This run uses the ASAP7 PDK with modified .lib files. The gates' delay, capacitance and power values were changed, so the results differ from those of the original ASAP7. The other PDK files (.lef, .gds, wire RC) are unchanged.

**src/rtl/quadtree_switch_allocator_pkg.sv**
```systemverilog
// Shared definitions for the quadtree NoC switch allocator.
// Provides port-count/credit constants and the round-robin scan-order helper.
package quadtree_switch_allocator_pkg;

  localparam int unsigned NUM_PORT        = 5;
  localparam int unsigned PORT_UP         = 4;
  localparam int unsigned SA_CREDIT_DEPTH = 4;
  localparam int unsigned CREDIT_WIDTH    = 3;
  localparam int unsigned PTR_W           = 3;
  localparam int unsigned SEL_W           = NUM_PORT * NUM_PORT;
  localparam int unsigned STALL_W         = 16;

  // Port visited at step k of a scan starting at ptr (ptr, ptr+1, ... mod NUM_PORT).
  function automatic logic [PTR_W-1:0] scan_port(input logic [PTR_W-1:0] ptr,
                                                  input int unsigned     k);
    int unsigned s;
    s = 32'(ptr) + k;
    if (s >= NUM_PORT) s = s - NUM_PORT;
    return PTR_W'(s);
  endfunction

endpackage

```
**src/rtl/quadtree_switch_allocator_sa_credit_counter.sv**
```systemverilog
// Per-output credit counter (sa_credit_counter) for the switch allocator.
// Ports:
//   clk, rst        clock, async active-low reset (credit resets to DEPTH)
//   i_dec           output claimed this cycle (consumes one slot)
//   i_inc           downstream returned one slot
//   o_avail_c       combinational: at least one credit held
//   o_sat_err_c     combinational: return arrived while already full
module quadtree_switch_allocator_sa_credit_counter
  import quadtree_switch_allocator_pkg::*;
#(
  parameter int unsigned DEPTH = SA_CREDIT_DEPTH,
  parameter int unsigned WIDTH = CREDIT_WIDTH
) (
  input  logic clk,
  input  logic rst,
  input  logic i_dec,
  input  logic i_inc,
  output logic o_avail_c,
  output logic o_sat_err_c
);

  logic [WIDTH-1:0] r_credit;
  logic             w_full;

  assign w_full      = (r_credit == WIDTH'(DEPTH));
  assign o_avail_c   = (r_credit != '0);
  assign o_sat_err_c = i_inc && !i_dec && w_full;

  // Simultaneous inc/dec cancel; a return at full credit saturates.
  always_ff @(posedge clk or negedge rst) begin
    if (!rst) begin
      r_credit <= WIDTH'(DEPTH);
    end else if (i_inc && !i_dec) begin
      if (!w_full) r_credit <= r_credit + WIDTH'(1);
    end else if (i_dec && !i_inc) begin
      r_credit <= r_credit - WIDTH'(1);
    end
  end

endmodule

```
**src/rtl/quadtree_switch_allocator.sv**
```systemverilog
// Quadtree NoC switch allocator: atomic (multicast-safe) round-robin grant of
// whole requests against per-output credits, with a registered crossbar select.
// Ports:
//   clk, rst          clock, async active-low reset
//   in_req            per-input request
//   in_route_port     per-input output vector, slice [i*5 +: 5]
//   in_grant          combinational grant per input
//   out_credit_inc    per-output credit return pulse
//   st_valid          registered: output carries a flit next cycle
//   st_sel            registered: one-hot input select per output, slice [o*5 +: 5]
//   alloc_err         sticky error (zero route vector or credit overflow)
// Optional (QUADTREE_SA_STATS_EN): stats_clr in, stall_cnt out (16 bits per input).
module quadtree_switch_allocator
  import quadtree_switch_allocator_pkg::*;
(
  input  logic                  clk,
  input  logic                  rst,
  input  logic [NUM_PORT-1:0]   in_req,
  input  logic [SEL_W-1:0]      in_route_port,
  output logic [NUM_PORT-1:0]   in_grant,
  input  logic [NUM_PORT-1:0]   out_credit_inc,
`ifdef QUADTREE_SA_STATS_EN
  input  logic                  stats_clr,
  output logic [NUM_PORT*STALL_W-1:0] stall_cnt,
`endif
  output logic [NUM_PORT-1:0]   st_valid,
  output logic [SEL_W-1:0]      st_sel,
  output logic                  alloc_err
);

  logic [PTR_W-1:0]    r_rr_ptr;
  logic [NUM_PORT-1:0] r_st_valid;
  logic [SEL_W-1:0]    r_st_sel;
  logic                r_alloc_err;

  logic [NUM_PORT-1:0] w_avail;
  logic [NUM_PORT-1:0] w_sat_err;
  logic [NUM_PORT-1:0] w_grant;
  logic [NUM_PORT-1:0] w_claim;
  logic [SEL_W-1:0]    w_sel_nxt;
  logic                w_zero_err;
  logic                w_any;
  logic [PTR_W-1:0]    w_last;
  logic [PTR_W-1:0]    w_idx;
  logic [NUM_PORT-1:0] w_vec;

  // One credit counter per output.
  for (genvar o = 0; o < NUM_PORT; o++) begin : g_credit
    quadtree_switch_allocator_sa_credit_counter #(
      .DEPTH (SA_CREDIT_DEPTH),
      .WIDTH (CREDIT_WIDTH)
    ) u_credit (
      .clk         (clk),
      .rst         (rst),
      .i_dec       (w_claim[o]),
      .i_inc       (out_credit_inc[o]),
      .o_avail_c   (w_avail[o]),
      .o_sat_err_c (w_sat_err[o])
    );
  end

  // Round-robin scan; a request is granted only if all of its outputs are free.
  always_comb begin
    w_grant    = '0;
    w_claim    = '0;
    w_sel_nxt  = '0;
    w_zero_err = 1'b0;
    w_any      = 1'b0;
    w_last     = r_rr_ptr;
    w_idx      = '0;
    w_vec      = '0;
    for (int unsigned k = 0; k < NUM_PORT; k++) begin
      w_idx = scan_port(r_rr_ptr, k);
      w_vec = in_route_port[w_idx*NUM_PORT +: NUM_PORT];
      if (in_req[w_idx] && ((w_vec & ~w_avail) == '0) && ((w_vec & w_claim) == '0)) begin
        w_grant[w_idx] = 1'b1;
        w_claim        = w_claim | w_vec;
        w_any          = 1'b1;
        w_last         = w_idx;
        // An empty vector is drained so it cannot wedge the input.
        if (w_vec == '0) w_zero_err = 1'b1;
        for (int unsigned o = 0; o < NUM_PORT; o++) begin
          if (w_vec[o]) w_sel_nxt[o*NUM_PORT +: NUM_PORT] = NUM_PORT'(1) << w_idx;
        end
      end
    end
  end

  // Pointer, switch-traversal register and sticky error.
  always_ff @(posedge clk or negedge rst) begin
    if (!rst) begin
      r_rr_ptr    <= '0;
      r_st_valid  <= '0;
      r_st_sel    <= '0;
      r_alloc_err <= 1'b0;
    end else begin
      if (w_any) r_rr_ptr <= scan_port(w_last, 1);
      r_st_valid  <= w_claim;
      r_st_sel    <= w_sel_nxt;
      r_alloc_err <= r_alloc_err | w_zero_err | (|w_sat_err);
    end
  end

`ifdef QUADTREE_SA_STATS_EN
  logic [NUM_PORT*STALL_W-1:0] r_stall_cnt;

  // Saturating per-input stall counters; clear wins over increment.
  always_ff @(posedge clk or negedge rst) begin
    if (!rst) begin
      r_stall_cnt <= '0;
    end else begin
      for (int unsigned i = 0; i < NUM_PORT; i++) begin
        if (stats_clr) begin
          r_stall_cnt[i*STALL_W +: STALL_W] <= '0;
        end else if (in_req[i] && !w_grant[i] &&
                     (r_stall_cnt[i*STALL_W +: STALL_W] != 16'hFFFF)) begin
          r_stall_cnt[i*STALL_W +: STALL_W] <= r_stall_cnt[i*STALL_W +: STALL_W] + 16'd1;
        end
      end
    end
  end

  assign stall_cnt = r_stall_cnt;
`endif

  assign in_grant  = w_grant;
  assign st_valid  = r_st_valid;
  assign st_sel    = r_st_sel;
  assign alloc_err = r_alloc_err;

endmodule

```
**config.mk**
```make
export PLATFORM = asap7
export DESIGN_NAME = quadtree_switch_allocator
export DESIGN_NICKNAME = d
export VERILOG_FILES = /design/src/rtl/quadtree_switch_allocator_pkg.sv /design/src/rtl/quadtree_switch_allocator_sa_credit_counter.sv /design/src/rtl/quadtree_switch_allocator.sv
export SDC_FILE = /design/constraint.sdc
export NUM_CORES = 1
export LEC_CHECK = 0
export BUFFER_PORTS_ARGS = -buffer_cell BUFx2_ASAP7_75t_R
export CORE_MARGIN = 1.2
export CORE_UTILIZATION = 49
export CORNER = WC
export DETAILED_ROUTE_END_ITERATION = 12
export GPL_TIMING_DRIVEN = 0
export PLACE_DENSITY = 0.75
export SKIP_LAST_GASP = 1
export SLEW_MARGIN = 20
export SYNTH_ARGS = -nofsm -noshare
export SYNTH_HDL_FRONTEND = slang
export SYNTH_SLANG_ARGS = --single-unit
export WC_NLDM_LIB_FILES = /design/modified/asap7sc7p5t_AO_RVT_SS_nldm_211120.lib /design/modified/asap7sc7p5t_INVBUF_RVT_SS_nldm_220122.lib /design/modified/asap7sc7p5t_OA_RVT_SS_nldm_211120.lib /design/modified/asap7sc7p5t_SIMPLE_RVT_SS_nldm_211120.lib /design/modified/asap7sc7p5t_SEQ_RVT_SS_nldm_220123.lib
```
**constraint.sdc**
```tcl
# times in ps, capacitances in fF
create_clock -name clk -period 790 [get_ports clk]
set_input_delay 39.5 -clock clk [delete_from_list [all_inputs] [get_ports clk]]
set_output_delay 39.5 -clock clk [all_outputs]
set_load 1 [all_outputs]
```
**asap7_excerpts/config.mk**
```make
# Excerpt of asap7/config.mk
# A value set with ?= is a default, which the design's own settings replace.
export DONT_USE_CELLS          = *x1p*_ASAP7* *xp*_ASAP7*
export DONT_USE_CELLS          += SDF* ICG*
export PLACE_DENSITY ?= 0.60
export MIN_ROUTING_LAYER       ?= M2
export MIN_CLK_ROUTING_LAYER   ?= M4
export MAX_ROUTING_LAYER       ?= M7
```
**asap7_excerpts/tech.lef**
```lef
# Excerpt of asap7/lef/asap7_tech_1x_201209.lef
LAYER M1
  TYPE ROUTING ;
  DIRECTION VERTICAL ;
  PITCH 0.036 ;
  WIDTH 0.018 ;
END M1
LAYER M2
  TYPE ROUTING ;
  DIRECTION HORIZONTAL ;
  WIDTH 0.018 ;
  PITCH 0.045 0.036 ;
END M2
LAYER M3
  TYPE ROUTING ;
  DIRECTION VERTICAL ;
  PITCH 0.036 ;
  WIDTH 0.018 ;
END M3
LAYER M4
  TYPE ROUTING ;
  DIRECTION HORIZONTAL ;
  PITCH 0.048 ;
  WIDTH 0.024 ;
END M4
LAYER M5
  TYPE ROUTING ;
  DIRECTION VERTICAL ;
  PITCH 0.048 ;
  WIDTH 0.024 ;
END M5
LAYER M6
  TYPE ROUTING ;
  DIRECTION HORIZONTAL ;
  PITCH 0.064 ;
  WIDTH 0.032 ;
END M6
LAYER M7
  TYPE ROUTING ;
  DIRECTION VERTICAL ;
  PITCH 0.064 ;
  WIDTH 0.032 ;
  TYPE ROUTING ;
  DIRECTION VERTICAL ;
END M7
# Excerpt of asap7/lef/asap7sc7p5t_28_R_1x_220121a.lef
SITE asap7sc7p5t
  CLASS CORE ;
  SIZE 0.054 BY 0.270 ;
END asap7sc7p5t
```
**asap7_excerpts/setRC.tcl**
```tcl
# Excerpt of asap7/setRC.tcl
# kohm/um and fF/um, for estimates until the routed wires are extracted.
set_layer_rc -layer M2 -resistance 4.62311E-02 -capacitance 1.84542E-01
set_layer_rc -layer M3 -resistance 3.63251E-02 -capacitance 1.53955E-01
set_layer_rc -layer M4 -resistance 2.03083E-02 -capacitance 1.89434E-01
set_layer_rc -layer M5 -resistance 1.93005E-02 -capacitance 1.71593E-01
set_layer_rc -layer M6 -resistance 1.18619E-02 -capacitance 1.76146E-01
set_layer_rc -layer M7 -resistance 1.25311E-02 -capacitance 1.47030E-01
set_wire_rc -signal -resistance 3.23151E-02 -capacitance 1.73323E-01
set_wire_rc -clock -resistance 5.13971E-02 -capacitance 1.44549E-01
```
**asap7_excerpts/modified/cells.lib**
```liberty
/* modified .lib (not the original values) */
/* An excerpt, not the whole library; the values are the modified ones that the flow read. It holds,
   for a selection of cell families, the type with the most instances after synthesis of run 1. Some
   cells of the worst setup path after synthesis of run 1 are included. Delay tables are given for
   some arcs of that path, cut to the rows and columns near its slews and loads. Where several
   tables fit an arc's edges, the slowest sets its delay; tables that set no delay on this path are
   left out. Further tables are examples, with their first few index points only. Units and nominal
   conditions, the same in each file, are given once. Everything else is left out. */
/* /design/modified/asap7sc7p5t_AO_RVT_SS_nldm_211120.lib (modified) */
library (asap7sc7p5t_AO_RVT_SS_nldm_211120) {
  delay_model : table_lookup;
  capacitive_load_unit (1,ff);
  leakage_power_unit : "1pW";
  time_unit : "1ps";
  voltage_unit : "1V";
  nom_voltage : 0.63;
  lu_table_template (delay_template_7x7_x1) {
    variable_1 : input_net_transition;
    variable_2 : total_output_net_capacitance;
  }
  power_lut_template (power_template_7x7_x1) {
    variable_1 : input_transition_time;
    variable_2 : total_output_net_capacitance;
  }
  cell (AO21x1_ASAP7_75t_R) {
    area : 0.08748;
    leakage_power () {
      value : 1180.72;
    }
    pin (Y) {
      direction : output;
      function : "(A1 * A2) + (B)";
      internal_power () {
        related_pin : "B";
        when : "(!A1 * !A2)";
        rise_power (power_template_7x7_x1) {
          index_1 ("5, 10");
          index_2 ("0.72, 1.44");
          values ( \
            "0.0833931, 0.0861288", \
            "0.0809775, 0.083819" \
          );
        }
      }
    }
    pin (A1) {
      direction : input;
      capacitance : 0.463055;
      rise_capacitance : 0.463055;
      fall_capacitance : 0.456354;
    }
    pin (A2) {
      direction : input;
      capacitance : 0.475427;
      rise_capacitance : 0.475213;
      fall_capacitance : 0.475427;
    }
    pin (B) {
      direction : input;
      capacitance : 0.476227;
      rise_capacitance : 0.472807;
      fall_capacitance : 0.476227;
    }
  }
  cell (AO31x2_ASAP7_75t_R) {
    area : 0.23328;
    pin (Y) {
      direction : output;
      function : "(A1 * A2 * A3) + (B)";
      timing () {
        related_pin : "A3";
        timing_sense : positive_unate;
        timing_type : combinational;
        cell_fall (delay_template_7x7_x1) {
          index_1 ("20, 40, 80");
          index_2 ("2.88, 5.76");
          values ( \
            "20.0153, 24.1506", \
            "22.5362, 26.6833", \
            "26.3976, 30.6536" \
          );
        }
      }
    }
    pin (A1) {
      direction : input;
      capacitance : 0.922365;
      rise_capacitance : 0.914607;
      fall_capacitance : 0.922365;
    }
    pin (A2) {
      direction : input;
      capacitance : 0.85699;
      rise_capacitance : 0.85699;
      fall_capacitance : 0.854879;
    }
    pin (A3) {
      direction : input;
      capacitance : 0.848594;
      rise_capacitance : 0.848594;
      fall_capacitance : 0.844431;
    }
    pin (B) {
      direction : input;
      capacitance : 0.773298;
      rise_capacitance : 0.773298;
      fall_capacitance : 0.77292;
    }
  }
}
/* /design/modified/asap7sc7p5t_INVBUF_RVT_SS_nldm_220122.lib (modified) */
library (asap7sc7p5t_INVBUF_RVT_SS_nldm_211120) {
  lu_table_template (delay_template_7x7_x1) {
    variable_1 : input_net_transition;
    variable_2 : total_output_net_capacitance;
  }
  cell (BUFx2_ASAP7_75t_R) {
    area : 0.0729;
    leakage_power () {
      value : 810.937;
    }
    pin (Y) {
      direction : output;
      function : "A";
    }
    pin (A) {
      direction : input;
      capacitance : 0.66858;
      rise_capacitance : 0.66858;
      fall_capacitance : 0.668415;
    }
  }
  cell (BUFx6f_ASAP7_75t_R) {
    area : 0.1458;
    pin (Y) {
      direction : output;
      function : "A";
      timing () {
        related_pin : "A";
        timing_sense : positive_unate;
        timing_type : combinational;
        cell_fall (delay_template_7x7_x1) {
          index_1 ("20, 40, 80");
          index_2 ("5.76, 11.52, 23.04");
          values ( \
            "18.9936, 22.3245, 28.2216", \
            "23.0668, 26.3802, 32.2563", \
            "29.1957, 32.7069, 38.7185" \
          );
        }
      }
    }
    pin (A) {
      direction : input;
      capacitance : 1.4774;
      rise_capacitance : 1.4774;
      fall_capacitance : 1.47579;
    }
  }
  cell (INVx1_ASAP7_75t_R) {
    area : 0.04374;
    leakage_power () {
      value : 480.867;
    }
    pin (Y) {
      direction : output;
      function : "!A";
      timing () {
        related_pin : "A";
        timing_sense : negative_unate;
        timing_type : combinational;
        cell_fall (delay_template_7x7_x1) {
          index_1 ("10, 20, 40");
          index_2 ("1.44, 2.88");
          values ( \
            "7.41125, 11.2813", \
            "9.49476, 13.3423", \
            "12.9434, 17.5583" \
          );
        }
      }
    }
    pin (A) {
      direction : input;
      capacitance : 0.804485;
      rise_capacitance : 0.804485;
      fall_capacitance : 0.803576;
    }
  }
}
/* /design/modified/asap7sc7p5t_OA_RVT_SS_nldm_211120.lib (modified) */
library (asap7sc7p5t_OA_RVT_SS_nldm_211120) {
  lu_table_template (delay_template_7x7_x1) {
    variable_1 : input_net_transition;
    variable_2 : total_output_net_capacitance;
  }
  cell (OA21x2_ASAP7_75t_R) {
    area : 0.10206;
    leakage_power () {
      value : 1148.01;
    }
    pin (Y) {
      direction : output;
      function : "(A1 * B) + (A2 * B)";
      timing () {
        related_pin : "B";
        timing_sense : positive_unate;
        timing_type : combinational;
        when : "(A1 * !A2)";
        cell_fall (delay_template_7x7_x1) {
          index_1 ("10, 20, 40");
          index_2 ("1.44, 2.88, 5.76");
          values ( \
            "24.2451, 28.3278, 35.3633", \
            "27.6462, 31.733, 38.7782", \
            "33.9597, 38.0852, 45.2119" \
          );
        }
      }
    }
    pin (A1) {
      direction : input;
      capacitance : 0.528395;
      rise_capacitance : 0.523581;
      fall_capacitance : 0.528395;
    }
    pin (A2) {
      direction : input;
      capacitance : 0.559212;
      rise_capacitance : 0.559212;
      fall_capacitance : 0.558409;
    }
    pin (B) {
      direction : input;
      capacitance : 0.547556;
      rise_capacitance : 0.547556;
      fall_capacitance : 0.541313;
    }
  }
}
/* /design/modified/asap7sc7p5t_SIMPLE_RVT_SS_nldm_211120.lib (modified) */
library (asap7sc7p5t_SIMPLE_RVT_SS_nldm_211120) {
  lu_table_template (delay_template_7x7_x1) {
    variable_1 : input_net_transition;
    variable_2 : total_output_net_capacitance;
  }
  power_lut_template (power_template_7x7_x1) {
    variable_1 : input_transition_time;
    variable_2 : total_output_net_capacitance;
  }
  cell (AND3x1_ASAP7_75t_R) {
    area : 0.08748;
    leakage_power () {
      value : 723.744;
    }
    pin (Y) {
      direction : output;
      function : "(A * B * C)";
      timing () {
        related_pin : "A";
        timing_sense : positive_unate;
        timing_type : combinational;
        cell_fall (delay_template_7x7_x1) {
          index_1 ("5, 10, 20");
          index_2 ("1.44, 2.88, 5.76");
          values ( \
            "13.375, 17.3706, 25.0973", \
            "14.323, 18.3207, 26.0567", \
            "16.2609, 20.269, 28.0049" \
          );
        }
      }
      internal_power () {
        related_pin : "C";
        rise_power (power_template_7x7_x1) {
          index_1 ("5, 10");
          index_2 ("0.72, 1.44");
          values ( \
            "0.105002, 0.108904", \
            "0.102496, 0.106312" \
          );
        }
      }
    }
    pin (A) {
      direction : input;
      capacitance : 0.488315;
      rise_capacitance : 0.486871;
      fall_capacitance : 0.488315;
    }
    pin (B) {
      direction : input;
      capacitance : 0.454908;
      rise_capacitance : 0.454908;
      fall_capacitance : 0.446766;
    }
    pin (C) {
      direction : input;
      capacitance : 0.454205;
      rise_capacitance : 0.454205;
      fall_capacitance : 0.444489;
    }
  }
  cell (FAx1_ASAP7_75t_R) {
    area : 0.20412;
    pin (CON) {
      direction : output;
      function : "(!A * !B) + (!A * !CI) + (!B * !CI)";
      timing () {
        related_pin : "CI";
        timing_sense : negative_unate;
        timing_type : combinational;
        when : "(!A * B)";
        cell_rise (delay_template_7x7_x1) {
          index_1 ("10, 20, 40");
          index_2 ("0.72, 1.44, 2.88");
          values ( \
            "15.8274, 20.9664, 30.9904", \
            "17.287, 22.4298, 32.5041", \
            "20.6059, 25.6719, 35.8485" \
          );
        }
      }
    }
    pin (SN) {
      direction : output;
      function : "(A * B * !CI) + (A * !B * CI) + (!A * B * CI) + (!A * !B * !CI)";
    }
    pin (A) {
      direction : input;
      capacitance : 2.05133;
      rise_capacitance : 2.05133;
      fall_capacitance : 2.04731;
    }
    pin (B) {
      direction : input;
      capacitance : 2.24452;
      rise_capacitance : 2.24328;
      fall_capacitance : 2.24452;
    }
    pin (CI) {
      direction : input;
      capacitance : 1.70324;
      rise_capacitance : 1.69763;
      fall_capacitance : 1.70324;
    }
  }
  cell (MAJx2_ASAP7_75t_R) {
    area : 0.13122;
    leakage_power () {
      value : 1587.48;
    }
    pin (Y) {
      direction : output;
      function : "(A * B) + (A * C) + (B * C)";
    }
    pin (A) {
      direction : input;
      capacitance : 0.678174;
      rise_capacitance : 0.677825;
      fall_capacitance : 0.678174;
    }
    pin (B) {
      direction : input;
      capacitance : 1.2764;
      rise_capacitance : 1.26615;
      fall_capacitance : 1.2764;
    }
    pin (C) {
      direction : input;
      capacitance : 1.0768;
      rise_capacitance : 1.0768;
      fall_capacitance : 1.07472;
    }
  }
  cell (NAND2x1_ASAP7_75t_R) {
    area : 0.08748;
    leakage_power () {
      value : 509.95;
    }
    pin (Y) {
      direction : output;
      function : "(!A) + (!B)";
      timing () {
        related_pin : "A";
        timing_sense : negative_unate;
        timing_type : combinational;
        cell_fall (delay_template_7x7_x1) {
          index_1 ("40, 80");
          index_2 ("1.44, 2.88, 5.76");
          values ( \
            "15.4764, 20.4994, 29.394", \
            "19.8347, 26, 36.299" \
          );
        }
      }
    }
    pin (A) {
      direction : input;
      capacitance : 1.15612;
      rise_capacitance : 1.15612;
      fall_capacitance : 1.11552;
    }
    pin (B) {
      direction : input;
      capacitance : 1.15556;
      rise_capacitance : 1.15544;
      fall_capacitance : 1.15556;
    }
  }
  cell (NOR2x1_ASAP7_75t_R) {
    area : 0.08748;
    leakage_power () {
      value : 608.639;
    }
    pin (Y) {
      direction : output;
      function : "(!A * !B)";
      timing () {
        related_pin : "A";
        timing_sense : negative_unate;
        timing_type : combinational;
        cell_fall (delay_template_7x7_x1) {
          index_1 ("20, 40");
          index_2 ("0.72, 1.44");
          values ( \
            "16.8836, 20.4845", \
            "22.9489, 27.4946" \
          );
        }
      }
    }
    pin (A) {
      direction : input;
      capacitance : 0.959009;
      rise_capacitance : 0.931354;
      fall_capacitance : 0.959009;
    }
    pin (B) {
      direction : input;
      capacitance : 0.974767;
      rise_capacitance : 0.974767;
      fall_capacitance : 0.97301;
    }
  }
  cell (OR3x1_ASAP7_75t_R) {
    area : 0.08748;
    leakage_power () {
      value : 901.305;
    }
    pin (Y) {
      direction : output;
      function : "(A) + (B) + (C)";
    }
    pin (A) {
      direction : input;
      capacitance : 0.620572;
      rise_capacitance : 0.620572;
      fall_capacitance : 0.619736;
    }
    pin (B) {
      direction : input;
      capacitance : 0.57732;
      rise_capacitance : 0.569869;
      fall_capacitance : 0.57732;
    }
    pin (C) {
      direction : input;
      capacitance : 0.577909;
      rise_capacitance : 0.567814;
      fall_capacitance : 0.577909;
    }
  }
  cell (OR3x2_ASAP7_75t_R) {
    area : 0.10206;
    pin (Y) {
      direction : output;
      function : "(A) + (B) + (C)";
      timing () {
        related_pin : "C";
        timing_sense : positive_unate;
        timing_type : combinational;
        cell_fall (delay_template_7x7_x1) {
          index_1 ("10, 20");
          index_2 ("1.44, 2.88, 5.76");
          values ( \
            "37.6953, 42.0738, 48.9537", \
            "39.0374, 43.3909, 50.3105" \
          );
        }
      }
    }
    pin (A) {
      direction : input;
      capacitance : 0.621206;
      rise_capacitance : 0.621206;
      fall_capacitance : 0.620119;
    }
    pin (B) {
      direction : input;
      capacitance : 0.574899;
      rise_capacitance : 0.566833;
      fall_capacitance : 0.574899;
    }
    pin (C) {
      direction : input;
      capacitance : 0.608274;
      rise_capacitance : 0.598699;
      fall_capacitance : 0.608274;
    }
  }
  cell (TIEHIx1_ASAP7_75t_R) {
    area : 0.04374;
    leakage_power () {
      value : 0.620686;
    }
    pin (H) {
      direction : output;
      function : "1";
    }
  }
  cell (XNOR2x2_ASAP7_75t_R) {
    area : 0.16038;
    leakage_power () {
      value : 2361.57;
    }
    pin (Y) {
      direction : output;
      function : "(A * B) + (!A * !B)";
      timing () {
        related_pin : "B";
        timing_sense : negative_unate;
        timing_type : combinational;
        when : "!A";
        cell_rise (delay_template_7x7_x1) {
          index_1 ("5, 10");
          index_2 ("1.44, 2.88");
          values ( \
            "34.9205, 39.2123", \
            "35.9312, 40.2259" \
          );
        }
      }
    }
    pin (A) {
      direction : input;
      capacitance : 1.10067;
      rise_capacitance : 1.09968;
      fall_capacitance : 1.10067;
    }
    pin (B) {
      direction : input;
      capacitance : 1.04773;
      rise_capacitance : 1.04773;
      fall_capacitance : 0.943851;
    }
  }
}
/* /design/modified/asap7sc7p5t_SEQ_RVT_SS_nldm_220123.lib (modified) */
library (asap7sc7p5t_SEQ_RVT_SS_nldm_220123) {
  lu_table_template (delay_template_7x7) {
    variable_1 : input_net_transition;
    variable_2 : total_output_net_capacitance;
  }
  power_lut_template (passive_power_template_7x1) {
    variable_1 : input_transition_time;
  }
  cell (DFFASRHQNx1_ASAP7_75t_R) {
    area : 0.37908;
    leakage_power () {
      value : 2803.07;
    }
    pin (QN) {
      direction : output;
      function : "IQN";
      timing () {
        related_pin : "CLK";
        timing_sense : non_unate;
        timing_type : rising_edge;
        cell_fall (delay_template_7x7) {
          index_1 ("5, 10");
          index_2 ("0.72, 1.44, 2.88");
          values ( \
            "54.6348, 60.9949, 70.6479", \
            "55.8806, 62.2551, 71.91" \
          );
        }
      }
    }
    pin (CLK) {
      direction : input;
      capacitance : 0.520778;
      rise_capacitance : 0.520778;
      fall_capacitance : 0.520075;
      internal_power () {
        when : "(!D * !RESETN * !SETN * !QN)";
        rise_power (passive_power_template_7x1) {
          index_1 ("5, 10");
          values ( \
            "0.29293, 0.29076" \
          );
        }
      }
    }
    pin (D) {
      direction : input;
      capacitance : 0.633373;
      rise_capacitance : 0.633373;
      fall_capacitance : 0.626032;
    }
    pin (RESETN) {
      direction : input;
      capacitance : 0.84483;
      rise_capacitance : 0.84483;
      fall_capacitance : 0.841279;
    }
    pin (SETN) {
      direction : input;
      capacitance : 1.23169;
      rise_capacitance : 1.23169;
      fall_capacitance : 1.23108;
    }
    ff (IQN,IQNN) {
      clear : "!SETN";
      clocked_on : "CLK";
      next_state : "!D";
      preset : "!RESETN";
    }
  }
}
```
Results with the modified .lib:
== After elaboration in Yosys (flattened, before gate mapping) ==
Index checks and enable logic that the tools add are counted.

* Add/subtract/negate cells: 21
* Multipliers: 5
* Order comparisons: 16
* Equality and inequality tests: 10
* Shift-type cells: 10
* Muxes and demuxes: 101
* Bitwise gates (word level): 20
* Reductions and logical operators: 69

{| class="wikitable"
|+ Operators by type and width
! kind !! count
|-
| $mux 5 || 35
|-
| $mux 25 || 5
|-
| $shiftx 25x7->5 || 5
|-
| $mux 3 || 26
|-
| $logic_not 5->1 || 14
|-
| $and 5x5->5 || 9
|-
| $or 5x5->5 || 8
|-
| $mul 3x3->6 const B || 5
|-
| $logic_and 1x1->1 || 29
|-
| $mux 1 || 25
|-
| $shl 1x3->5 const A || 5
|-
| $ge 4x3->1 const B || 5
|-
| $lt 3x4->1 const B || 5
|-
| $sub 3x3->3 const B || 6
|-
| $add 3x1->3 const B || 5
|-
| $bmux 1 s3 || 5
|-
| $demux 1 s3 || 5
|-
| $eq 3x3->1 const B || 5
|-
| $ge 3x1->1 const B || 5
|-
| $reduce_bool 3->1 || 5
|-
| $sub 3x1->3 const B || 5
|-
| $logic_not 1->1 || 10
|-
| $ne 2x2->1 const B || 5
|-
| $reduce_and 2->1 || 5
|-
| 8 further kinds || 15
|}

* Register bits after elaboration: 49
* Input port bits: 37
* Word-level logic and storage cells: 261

== Longest topological paths before layout ==
Gate-level depths: netlist of run 1.

* Depth in word-level cells: 29
* Depth in mapped cells: 23

== By module ==
From an unflattened synthesis of run 1, not the netlist that was laid out.

* Cells, all modules: 806
* Area, all modules: 92.306 um^2

{| class="wikitable"
|+ By module, submodules not included
! module !! times used !! cells each !! area an instance (um^2)
|-
| quadtree_switch_allocator || 1 || 686 || 77.361
|-
| quadtree_switch_allocator_sa_credit_counter || 5 || 24 || 2.989
|}

== Worst setup path before layout of run 1 ==
No wires, ideal clock.

* Path kind: flip-flop to flip-flop
* Start point: register r_rr_ptr[2]
* End point: register g_credit[0].u_credit.r_credit[2]
* Library setup time: 22.9 ps
* Data arrival time: 653.9 ps
* Setup slack: 113.3 ps
* Cell stages (with the launch flop): 22
* Period minus slack after synthesis: 676.7 ps
* Cell sequence: DFFASRHQNx1 -> BUFx6f -> BUFx3 -> BUFx2 -> OA211x2 -> OR3x1 -> OA21x2 -> AOI221x1 -> NAND2x1 -> OA33x2 -> AND5x2 -> AND3x1 -> OR3x2 -> OA31x2 -> BUFx2 -> AO31x2 -> NOR2x1 -> INVx1 -> FAx1 -> NOR2x1 -> AO21x1 -> XNOR2x2

* Cells in the longest elaborated chain, start to end: 28

{| class="wikitable"
|+ Ends and longest elaborated chain
! what !! line !! text
|-
| start, declared || quadtree_switch_allocator.sv:31 || <nowiki>logic [PTR_W-1:0] r_rr_ptr;</nowiki>
|-
| start signal, assigned || quadtree_switch_allocator.sv:97 || <nowiki>if (w_any) r_rr_ptr <= scan_port(w_last, 1);</nowiki>
|-
| $sub 3x3->3 or $ge 3x3->1 (tied branches) || quadtree_switch_allocator_pkg.sv:18 || <nowiki>if (s >= NUM_PORT) s = s - NUM_PORT;</nowiki>
|-
| $mux 3 || quadtree_switch_allocator_pkg.sv:18 ||
|-
| $mul 3x3->6 || quadtree_switch_allocator.sv:74 || <nowiki>w_vec = in_route_port[w_idx*NUM_PORT +: NUM_PORT];</nowiki>
|-
| $shiftx 25x7->5 || quadtree_switch_allocator.sv:74 ||
|-
| $and 5x5->5 || quadtree_switch_allocator.sv:75 || <nowiki>if (in_req[w_idx] && ((w_vec & ~w_avail) == '0) && ((w_vec & w_claim) == '0)) begin</nowiki>
|-
| $logic_not 5->1 || quadtree_switch_allocator.sv:75 ||
|-
| $logic_and 1x1->1 || quadtree_switch_allocator.sv:75 ||
|-
| $mux 5 || quadtree_switch_allocator.sv:75 ||
|-
| [13 not listed] || n/a ||
|-
| $logic_not 5->1 || quadtree_switch_allocator.sv:75 ||
|-
| $logic_and 1x1->1 || quadtree_switch_allocator.sv:75 ||
|-
| $mux 5 * || quadtree_switch_allocator.sv:75 ||
|-
| net g_credit[0].u_credit.i_dec || quadtree_switch_allocator_sa_credit_counter.sv:16 || <nowiki>input logic i_dec,</nowiki>
|-
| $logic_not 1->1 || quadtree_switch_allocator_sa_credit_counter.sv:33 || <nowiki>end else if (i_inc && !i_dec) begin</nowiki>
|-
| $logic_and 1x1->1 || quadtree_switch_allocator_sa_credit_counter.sv:33 ||
|-
| $ne 2x2->1 (no source line) or $reduce_bool 2->1 (tied branches) || n/a ||
|-
| $reduce_and 2->1 (no source line) || n/a ||
|-
| end signal, assigned || quadtree_switch_allocator_sa_credit_counter.sv:32 || <nowiki>r_credit <= WIDTH'(DEPTH);</nowiki>
|-
| end signal, assigned || quadtree_switch_allocator_sa_credit_counter.sv:34 || <nowiki>if (!w_full) r_credit <= r_credit + WIDTH'(1);</nowiki>
|-
| end signal, assigned || quadtree_switch_allocator_sa_credit_counter.sv:36 || <nowiki>r_credit <= r_credit - WIDTH'(1);</nowiki>
|-
| end, declared || quadtree_switch_allocator_sa_credit_counter.sv:22 || <nowiki>logic [WIDTH-1:0] r_credit;</nowiki>
|}

The timed path passes the listed nets; every way through them passes the cells marked *. The select of a mux whose other input is x is not followed.
A chain may end at the register's enable or synchronous reset.

== Worst setup path after layout of run 1 ==
* Start point: register r_rr_ptr[1]
* End point: register g_credit[0].u_credit.r_credit[2]

The elaborated chain is that of the path after synthesis.

== The excerpt's cells in the synthesized netlist of run 1 ==
{| class="wikitable"
|+ Instances and area
! cell type !! count !! total area (um^2)
|-
| AO21x1 || 76 || 6.648
|-
| BUFx2 || 75 || 5.468
|-
| INVx1 || 73 || 3.193
|-
| AND3x1 || 68 || 5.949
|-
| DFFASRHQNx1 || 49 || 18.575
|-
| NAND2x1 || 42 || 3.674
|-
| OR3x1 || 40 || 3.499
|-
| OA21x2 || 34 || 3.470
|-
| NOR2x1 || 14 || 1.225
|-
| XNOR2x2 || 11 || 1.764
|-
| AO31x2 || 10 || 2.333
|-
| MAJx2 || 4 || 0.525
|-
| FAx1 || 2 || 0.408
|-
| BUFx6f || 2 || 0.292
|-
| OR3x2 || 1 || 0.102
|-
| TIEHIx1 || 1 || 0.044
|-
| other types (31) || 310 || 39.322
|-
| total || 812 || 96.490
|}

== Slew, load and delay along the worst setup path after synthesis of run 1 ==
No wires, ideal clock.

* Path kind: flip-flop to flip-flop
* Clock arrival at the launching flip-flop: 0.0 ps

{| class="wikitable"
|+ Arcs
! cell type !! arc !! edge in and out !! slew at the input (ps) !! fanout !! load capacitance (fF) !! cell delay (ps) !! arrival at the output (ps)
|-
| DFFASRHQNx1 || CLK -> QN || rise -> fall || 0.0 || 1 || 1.48 || 60.0 || 60.0
|-
| BUFx6f || A -> Y || fall -> fall || 30.8 || 8 || 7.68 || 22.3 || 82.3
|-
| BUFx3 || A -> Y || fall -> fall || 12.1 || 10 || 5.69 || 21.3 || 103.6
|-
| BUFx2 || A -> Y || fall -> fall || 15.5 || 10 || 6.21 || 26.5 || 130.1
|-
| OA211x2 || A1 -> Y || fall -> fall || 22.2 || 1 || 0.58 || 44.7 || 174.8
|-
| OR3x1 || C -> Y || fall -> fall || 18.3 || 1 || 0.54 || 30.3 || 205.1
|-
| OA21x2 || B -> Y || fall -> fall || 11.6 || 2 || 1.14 || 23.9 || 229.0
|-
| AOI221x1 || C -> Y || fall -> rise || 14.9 || 9 || 4.77 || 31.1 || 260.1
|-
| NAND2x1 || A -> Y || rise -> fall || 59.1 || 5 || 3.14 || 24.0 || 284.1
|-
| OA33x2 || A2 -> Y || fall -> fall || 27.1 || 1 || 0.75 || 57.4 || 341.5
|-
| AND5x2 || D -> Y || fall -> fall || 21.0 || 7 || 4.67 || 30.1 || 371.6
|-
| AND3x1 || A -> Y || fall -> fall || 17.9 || 2 || 1.78 || 16.8 || 388.4
|-
| OR3x2 || C -> Y || fall -> fall || 12.9 || 5 || 3.19 || 43.2 || 431.6
|-
| OA31x2 || A1 -> Y || fall -> fall || 22.0 || 8 || 4.23 || 45.8 || 477.4
|-
| BUFx2 || A -> Y || fall -> fall || 30.9 || 10 || 5.95 || 29.4 || 506.8
|-
| AO31x2 || A3 -> Y || fall -> fall || 21.6 || 5 || 3.78 || 21.5 || 528.3
|-
| NOR2x1 || B -> Y || fall -> rise || 13.2 || 3 || 1.72 || 20.4 || 548.7
|-
| INVx1 || A -> Y || rise -> fall || 30.8 || 1 || 1.70 || 12.1 || 560.9
|-
| FAx1 || CI -> CON || fall -> rise || 13.3 || 2 || 1.39 || 21.1 || 581.9
|-
| NOR2x1 || A -> Y || rise -> fall || 38.6 || 1 || 0.48 || 21.0 || 602.9
|-
| AO21x1 || A2 -> Y || fall -> fall || 19.0 || 1 || 0.94 || 17.6 || 620.5
|-
| XNOR2x2 || B -> Y || fall -> rise || 9.1 || 1 || 0.63 || 33.3 || 653.9
|}

* Data arrival time: 653.9 ps
* Required time: 767.1 ps
* Setup slack: 113.3 ps

Results with the modified .lib:
==> results.cfg, run 1 <==
[clock_network]
cts_resized = 0
path_clk_slew_ps = 29
cts_inserted_buffers = 5
cts_max_path_buffers = 2
htree_levels = 2
root_buffer = BUFx4
clock_sinks = 49
clock_latency_ps = 52
cts_tree = done

[route]
vias_per_cell = 8.72
wl_m3_um = 1330
dr.pass1.iters = 4
drc = 0
wl_m4_um = 481
ant_nets = 0
dr.first_iter.drc_count = 341
wl_per_cell_um = 2.68
wl_um = 2810
drt-m2-wl_um = 875
dr_total_vias = 9133

[logic_synthesis]
yosys-top-cells-area = DFFASRHQNx1, AO221x1, AO21x1
yosysWarnings = 1
synthTopCellsByCount = AO21x1, BUFx2, INVx1
syn_area_per_cell_um2 = 0.119
synth_cell_types = 47
synth-seq-cells = 49
synth_top_area_share = 0.193
syn_inst = 812
yosysMostFrequentCell = AO21x1
async_reset_ff_frac = 1.00
seq_area_frac_synth = 0.193
synth_area_leader_cell = DFFASRHQNx1
synth_ff_type = DFFASRHQNx1
synth_area_um2 = 96.5

[setup_path]
required_ps = 821
worst-setup-path-type = reg2reg
startpoint = r_rr_ptr[1]
timing.rr.start = r_rr_ptr[1]
crit_fanout = 10
critPathCaptureType = flop
crit_arrival_ps = 805
startpoint_type = flop

[timing]
skew_ps = 4.78
fin_crit_sh = 0.980
worst_pin_slew_ps = 105
fin_setup_tns_ps = 0
rsz0062_at_grt = no
relSlewSlack = 0.671
finalHoldViolations = 0
period_needed_ps = 774
setup_viol = 0
report.final.slew_viol_count = 0
max_freq_mhz = 1290

[die]
die_area_um2 = 270
initial_utilization = 0.501
ioPinCount = 73
num_rows = 51
core_region_area_um2 = 193
die_x_um = 16.4
die_h_um = 16.4

[finish]
nets = 983
antennaDiodeCount = 0
area_growth_pct = 12.3
nFillCells = 1111
layout-drive-gt1-share = 0.400

[worst_hold_path]
min_path_type = in2async

[status]
status = finished clean

[global_route]
grt_pass1_vias = 7755
grt-ovfl-total = 0
grt_max_degree = 50
grt_pass1_wl_um = 4190
grt_util_all_layers = 0.122

[place]
place_congestion = 0.643
hpwl_um = 2210
io_buffer_count = 72

[flow_run]
maxCapViolCount = 0
critical path: stages (launching register included):
cell and delay (ps):
DFFASRHQNx1 85, BUFx2 35, BUFx2 33, NAND2x1 36, NOR2x1 57, AO21x1 24
BUFx2 25, AO222x2 33, AO21x1 34, AO221x1 26, AO221x1 24, AO21x1 17
AO211x2 20, NOR3x1 49, AOI211x1 48, BUFx2 40, AO31x2 23, NOR2x1 24
INVx1 14, FAx1 23, NOR2x1 22, AO21x1 18, XNOR2x2 34
layer usage:
layer,part of all wire,global-route usage,vias up
M7,0,0,-
M6,0,0,0
M3,0.47,0.245,928
M2,0.31,0.278,4833
M4,0.17,0.0337,90
M5,0.042,0.0364,0
M1,-,-,3282
final cells by class:
class / instances / area (µm²) / share of cell area
multi-input combinational: 604 / 68.3 / 0.630
buffer: 82 / 6.23 / 0.0574
clock inverter: 1 / 0.0729 / 0.000673
tie: 49 / 2.14 / 0.0198
timing repair buffer: 77 / 5.99 / 0.0553
clock buffer: 7 / 0.758 / 0.00699
sequential: 49 / 18.6 / 0.171
tap: 102 / 2.97 / 0.0274
inverter: 76 / 3.37 / 0.0311
cell usage in the layout (no fill, tap or decap), drive strengths merged, types with 13 or more instances in the layout:
cell / synthesis / routed
BUF: 82 / 166
INV: 76 / 77
OA21: 34 / 34
AND3: 70 / 70
TIEHI: 1 / 49
NOR2: 16 / 16
AND2: 59 / 59
OR3: 41 / 41
DFFASRHQN: 49 / 49
AO221: 49 / 49
NAND2: 42 / 42
OA211: 28 / 28
OR2: 14 / 14
XNOR2: 16 / 16
AO222: 23 / 23
AND4: 13 / 13
AO21: 76 / 76
AO32: 22 / 22
flip-flops by register name, summed over array words and instances, names as in the netlist:
name and count:
alloc_err 1, r_rr_ptr 3, st_valid 5, st_sel 25, g_credit.u_credit.r_credit 15
kinds of logic (layout without fill, tap and decap cells):
| family | after synthesis | count (layout) | synth area share |
|---|---|---|---|
| AOI/OAI and AO/OA | 304 | 304 | 0.404 |
| and+or+nand+nor | 277 | 277 | 0.265 |
| buffers and inverters | 158 | 243 | 0.0994 |
| DFF | 49 | 49 | 0.193 |
| xor gates and xnor gates | 17 | 17 | 0.0290 |
| adders and majority gates | 6 | 6 | 0.00967 |
| other | 1 | 49 | 0.000453 |
path summary, 6_finish.rpt:
check / endpoint / slack [ps] / cells after the start
setup / recovery: g_credit[0].u_credit.r_credit[2] / 16 / 22
hold / removal: g_credit[3].u_credit.r_credit[2] / 9 / 3
setup reg to reg: g_credit[0].u_credit.r_credit[2] / 16 / 22
hold reg to reg: g_credit[2].u_credit.r_credit[1] / 74 / 2
max in group asynchronous: st_sel[2] / 703 / 5
min in group clk: st_sel[14] / 15 / 2
metrics by stage:
| step | setup slack (ps) | hold WS (ps) | utilization | instance area (µm²) | instances |
|---|---|---|---|---|---|
| floorplan | 113 | 10.4 | - | 98.6 | 860 |
| global placement | 37.3 | 70.6 | 0.555 | 107 | 1034 |
| global route | 1.08 | 8.13 | 0.563 | 108 | 1047 |
| CTS | 27.2 | 12.4 | 0.559 | 108 | 1042 |
| finish | 15.7 | 8.51 | 0.563 | 108 | 1047 |
| detailed placement | 36.4 | 70.2 | 0.555 | 107 | 1034 |
timing repair:
action	4_1_cts	5_1_grt
setup endpoints to repair	0	0
endpoints found under the hold margin	0	8
setup buffers	0	0
hold buffers	0	3
Power of run 1 is left out: the tool's default activity adds up to more than one toggle a clock period on the data nets, which glitch-free logic cannot reach.
==> run 2: changes to the inputs <==
--- a/config.mk
+++ b/config.mk
@@ -5,6 +5,7 @@
 export SDC_FILE = /design/constraint.sdc
 export NUM_CORES = 1
 export LEC_CHECK = 0
+export ABC_AREA = 1
 export BUFFER_PORTS_ARGS = -buffer_cell BUFx2_ASAP7_75t_R
 export CORE_MARGIN = 1.2
 export CORE_UTILIZATION = 49
Results with the modified .lib:
==> run 2 against run 1 <==
  * Global-route usage shrank 1.3 points
  * Via count shrank 10%
  * Sequential share of layout area grew 0.61 points
  * Worst hold slack lost 2.8 ps
  * Area after synthesis shrank 3.7%
  * Core utilization grew 0.23 points
  * Critical path depth grew 3
  * Largest cell class unchanged
  * First-iteration DRC count shrank 30%
  * Critical endpoint is now in_grant[4]
  * Synthesized cell count grew 2.3%
  * Count of clock-buffer cells in the layout shrank 1
  * Worst setup slack gained 16 ps
  * Clock skew grew 0.10 ps
==> results.cfg, run 2 <==
[logic_synthesis]
yosysMostFrequentCell = INVx1
syn_inst = 831
seq_area_frac_synth = 0.200
yosys-top-cells-area = DFFASRHQNx1, AOI21x1, INVx1
synth-compound-area-share = 0.455
synthTopCellsByCount = INVx1, AOI21x1, AO21x1
yosys.area_share.adder = 0.00439
synth_cell_types = 42
synth_ff_type = DFFASRHQNx1
synth_xor_area_frac = 0.0162
synth-seq-cells = 49
synth_area_um2 = 92.9
yosysWarnings = 1
synth-simple-area-share = 0.188
synth_top_area_share = 0.200
synth_comb_area_leader = compound AO/OA/AOI/OAI gates
async_reset_ff_frac = 1.00
synth_area_leader_cell = DFFASRHQNx1
syn_area_per_cell_um2 = 0.112

[die]
initial_utilization = 0.502
die_area_um2 = 262
num_rows = 50
ioPinCount = 73
core_region_area_um2 = 185
die_h_um = 16.2
die_x_um = 16.2

[finish]
largest_register_ffs = 25
area_growth_pct = 12.6
final_cell_mix = INVx1, BUFx2, AOI21x1
nFillCells = 1067
final_common_cell = INVx1
layout-drive-gt1-share = 0.300
nets = 1000
stdcell_count = 1062
antennaDiodeCount = 0
fin_area_um2 = 105

[global_route]
busiest_layer = M2
grt_pass1_wl_um = 3720
m2_usage = 0.268
grt_util_all_layers = 0.110
m4_usage = 0.0210
grt-ovfl-total = 0
grt_max_degree = 50
grt_pass1_vias = 6929
m3_usage = 0.222

[status]
status = finished clean

[setup_path]
crit_arrival_ps = 718
r2r_cells = 31
timing.rr.start = r_rr_ptr[1]
r2r_slack_ps = 44
rr_endpoint = g_credit[0].u_credit.r_credit[2]
crit_fanout = 10
startpoint_type = flop
worst-setup-path-type = reg2out
critPathCaptureType = output port
required_ps = 751

[route]
wl_um = 2420
dr.pass1.iters = 4
drt-m2-wl_um = 853
drc = 0
vias_per_cell = 7.73
wl_per_cell_um = 2.28
dr.first_iter.drc_count = 240
wl_m4_um = 329
dr_total_vias = 8210
ant_nets = 0
wl_m3_um = 1180

[clock_network]
cts_tree = done
cts_inserted_buffers = 5
path_clk_slew_ps = 30
clock_sinks = 49
clock_latency_ps = 52
htree_levels = 2
cts_setup_buffers = 0
cts_max_path_buffers = 2
root_buffer = BUFx4

[place]
dp.cells = 1051
hpwl_um = 1920
place_congestion = 0.637
io_buffer_count = 72
dpl_cell_area_um2 = 103

[timing]
max_freq_mhz = 1320
relSlewSlack = 0.661
fin_setup_tns_ps = 0
fin_crit_sh = 0.959
skew_ps = 4.89
report.final.slew_viol_count = 0
finalHoldViolations = 0
setup_viol = 0
rsz0062_at_grt = no
period_needed_ps = 758
worst_pin_slew_ps = 109

[flow_run]
maxCapViolCount = 0

[worst_hold_path]
min_path_type = in2async
run 2: worst max-delay path by stage:
stage,depth (start not counted),start,to
after floorplan,29,r_rr_ptr[2],g_credit[0].u_credit.r_credit[2]
after global placement,31,r_rr_ptr[1],g_credit[0].u_credit.r_credit[2]
after detailed placement,31,r_rr_ptr[1],g_credit[0].u_credit.r_credit[2]
after CTS,25,r_rr_ptr[1],in_grant[4]
after global routing,25,r_rr_ptr[1],in_grant[0]
final,25,r_rr_ptr[1],in_grant[4]
run 2: logic make-up (layout without fill, tap and decap cells):
| family | count (synthesis) | in the layout |
|---|---|---|
| compound gates | 348 | 348 |
| simple gates | 187 | 187 |
| flops | 49 | 49 |
| buf+inv | 235 | 318 |
| fa+ha+maj | 2 | 2 |
| other cells | 1 | 49 |
| xor+xnor | 9 | 9 |
run 2: area by class of cell:
class	count	area [µm²]	share of cell area
plain buffers	57	4.72	0.0451
clock buffers	6	0.773	0.00738
clock inverters	2	0.160	0.00153
inverters	178	7.96	0.0761
multi-input cells	546	61.6	0.589
flip-flops and latches	49	18.6	0.178
well taps	100	2.92	0.0279
tie cells	49	2.14	0.0205
repair buffers	75	5.76	0.0550
run 2: per-layer routing:
metal,share of wire,up-vias
M1,-,3075
M3,0.49,742
M5,0.022,2
M4,0.14,76
M7,0,-
M6,0.00041,0
M2,0.35,4315
run 2: per-stage QoR:
step           hold slack [ps]  setup slack (ps)  utilization
2_1_floorplan             10.4               117            -
3_5_place_dp              68.4              59.0        0.557
6_report                  5.67              32.0        0.565
4_1_cts                   12.0              48.0        0.562
3_3_place_gp              67.5              66.5        0.557
5_1_grt                   5.60              15.3        0.565
run 2: what timing repair did:
| action | in CTS | in global routing |
|---|---|---|
| resized for setup | 0 | 0 |
| endpoints found under the hold margin | 0 | 13 |
| hold buffers | 0 | 1 |
run 2: worst max-delay path, stage by stage, from the launching register on:
cell         delay [ps]
DFFASRHQNx1          95
AOI21x1              17
BUFx2                31
INVx1                41
AOI21x1              17
NAND2x1              14
AOI21x1              13
AOI22x1              21
AND4x1               45
AOI22x1              14
AND3x2               17
BUFx6f               18
AO21x1               20
AOI211x1             31
BUFx3                30
AO31x2               19
AOI221x1             26
BUFx3                31
AO31x2               19
AOI22x1              12
AND3x1               24
BUFx6f               18
BUFx2                28
AO221x1              23
BUFx2                15
BUFx2                14
Power of run 2 is left out for the same reason.
==> run 3: changes to the inputs <==
--- a/config.mk
+++ b/config.mk
@@ -6,13 +6,13 @@
 export NUM_CORES = 1
 export LEC_CHECK = 0
 export ABC_AREA = 1
-export BUFFER_PORTS_ARGS = -buffer_cell BUFx2_ASAP7_75t_R
 export CORE_MARGIN = 1.2
 export CORE_UTILIZATION = 49
 export CORNER = WC
 export DETAILED_ROUTE_END_ITERATION = 12
+export DONT_BUFFER_PORTS = 1
 export GPL_TIMING_DRIVEN = 0
-export PLACE_DENSITY = 0.75
+export PLACE_DENSITY = 0.71
 export SKIP_LAST_GASP = 1
 export SLEW_MARGIN = 20
 export SYNTH_ARGS = -nofsm -noshare
Results with the modified .lib:
==> run 3 against run 2 <==
  * First-iteration DRC count decreased by 11%
  * Final cell count decreased by 6.3%
  * Critical path depth increased by 6
  * Global-route usage increased by 0.15 points
  * Register-to-register slack improved by 5 ps
  * Non-clock buffer count decreased by 67
  * Clock skew decreased by 0.73 ps
  * Wire length increased by 1.7%
  * Sequential share of layout area increased by 0.90 points
  * Via count decreased by 3.9%
  * Largest cell class unchanged
==> results.cfg, run 3 (same netlist as run 2, synthesis figures left out) <==
[worst_hold_path]
min_path_type = in2async

[global_route]
grt_pass1_vias = 6711
grt_util_all_layers = 0.111
grt-ovfl-total = 0
grt_max_degree = 50
grt_pass1_wl_um = 3700

[finish]
largest_register_ffs = 25
area_growth_pct = 7.17
layout-drive-gt1-share = 0.248
final_cell_mix = INVx1, AOI21x1, AO21x1
antennaDiodeCount = 0
nets = 933
nFillCells = 1091
final_common_cell = INVx1

[die]
die_h_um = 16.2
die_area_um2 = 262
ioPinCount = 73
core_region_area_um2 = 185
initial_utilization = 0.502
num_rows = 50
die_x_um = 16.2

[clock_network]
cts_max_path_buffers = 2
path_clk_slew_ps = 29
htree_levels = 2
cts_tree = done
root_buffer = BUFx4
cts_inserted_buffers = 5
cts_setup_buffers = 0
cts_hold_buf = 5
cts_resized = 0
clock_latency_ps = 51
clock_sinks = 49

[setup_path]
required_ps = 821
cpPeakStageDelay_ps = 97
endpoint = g_credit[0].u_credit.r_credit[2]
r2r_cells = 31
crit_arrival_ps = 772
rr_endpoint = g_credit[0].u_credit.r_credit[2]
worst-setup-path-type = reg2reg
timing.rr.start = r_rr_ptr[1]
critPathCaptureType = flop
r2r_slack_ps = 49
startpoint_type = flop
crit_fanout = 10
path_common_cell = AOI21x1
startpoint = r_rr_ptr[1]
slowest_stage = DFFASRHQNx1

[timing]
worst_pin_slew_ps = 112
fin_setup_tns_ps = 0
period_needed_ps = 741
setup_viol = 0
relSlewSlack = 0.651
report.final.slew_viol_count = 0
rsz0062_at_grt = no
skew_ps = 4.15
max_freq_mhz = 1350
fin_crit_sh = 0.938
finalHoldViolations = 0

[route]
dr.first_iter.drc_count = 214
drc = 0
wl_per_cell_um = 2.47
wl_m3_um = 1160
dr_total_vias = 7887
wl_um = 2460
ant_nets = 0
wl_m4_um = 373
vias_per_cell = 7.93
dr.pass1.iters = 4
drt-m2-wl_um = 842

[place]
hpwl_um = 1950
place_congestion = 0.610
io_buffer_count = 0

[status]
status = finished clean

[flow_run]
maxCapViolCount = 0
==> run 3: cell type report <==
cell class                      count  area (µm²)  share of cell area
Buffer                             57        4.72              0.0474
Clock buffer                        5       0.510             0.00512
Clock inverter                      3       0.204             0.00205
Inverter                          178        7.96              0.0799
Multi-Input combinational cell    546        61.6               0.619
Sequential cell                    49        18.6               0.187
Tap cell                          100        2.92              0.0293
Tie cell                           49        2.14              0.0215
Timing Repair Buffer                8       0.933             0.00937
==> run 3: stage by stage <==
stage	instances	setup slack, ps	instance area [µm²]	util	hold WS [ps]
CTS	992	55.5	99.0	0.535	2.01
floorplan	879	117	95.0	-	10.4
global placement	979	62.6	97.9	0.529	16.4
global route	995	20.4	99.6	0.538	0.944
finish	995	49.0	99.6	0.538	1.94
detailed placement	979	57.9	97.9	0.529	20.7
==> run 3: critical path: cells and delay by family (launching register included) <==
kind / cells / cell delay (ps)
AO/OA/AOI/OAI: 13 / 245
buffers and inverters: 10 / 195
AND/OR/NAND/NOR: 6 / 125
flip-flops: 1 / 97
XOR/XNOR: 1 / 25
adder cells (fa/ha/maj): 1 / 24
==> run 3: how the worst min path moves through the flow <==
stage	start	end	slack (ps)
2_1_floorplan	rst	g_credit[0].u_credit.r_credit[2]	10
3_3_place_gp	rst	g_credit[1].u_credit.r_credit[2]	16
3_5_place_dp	rst	g_credit[1].u_credit.r_credit[2]	21
4_1_cts	out_credit_inc[3]	alloc_err	2
5_1_grt	rst	g_credit[1].u_credit.r_credit[0]	0.9
6_report	rst	g_credit[1].u_credit.r_credit[0]	2
==> run 3: routing by layer <==
layer	vias up	GRT usage	part of all wire
M2	4182	0.257	0.34
M3	675	0.220	0.47
M6	2	0	0
M7	-	0	0
M1	2943	-	-
M5	4	0.0260	0.033
M4	81	0.0374	0.15
Power of run 3 is left out for the same reason.
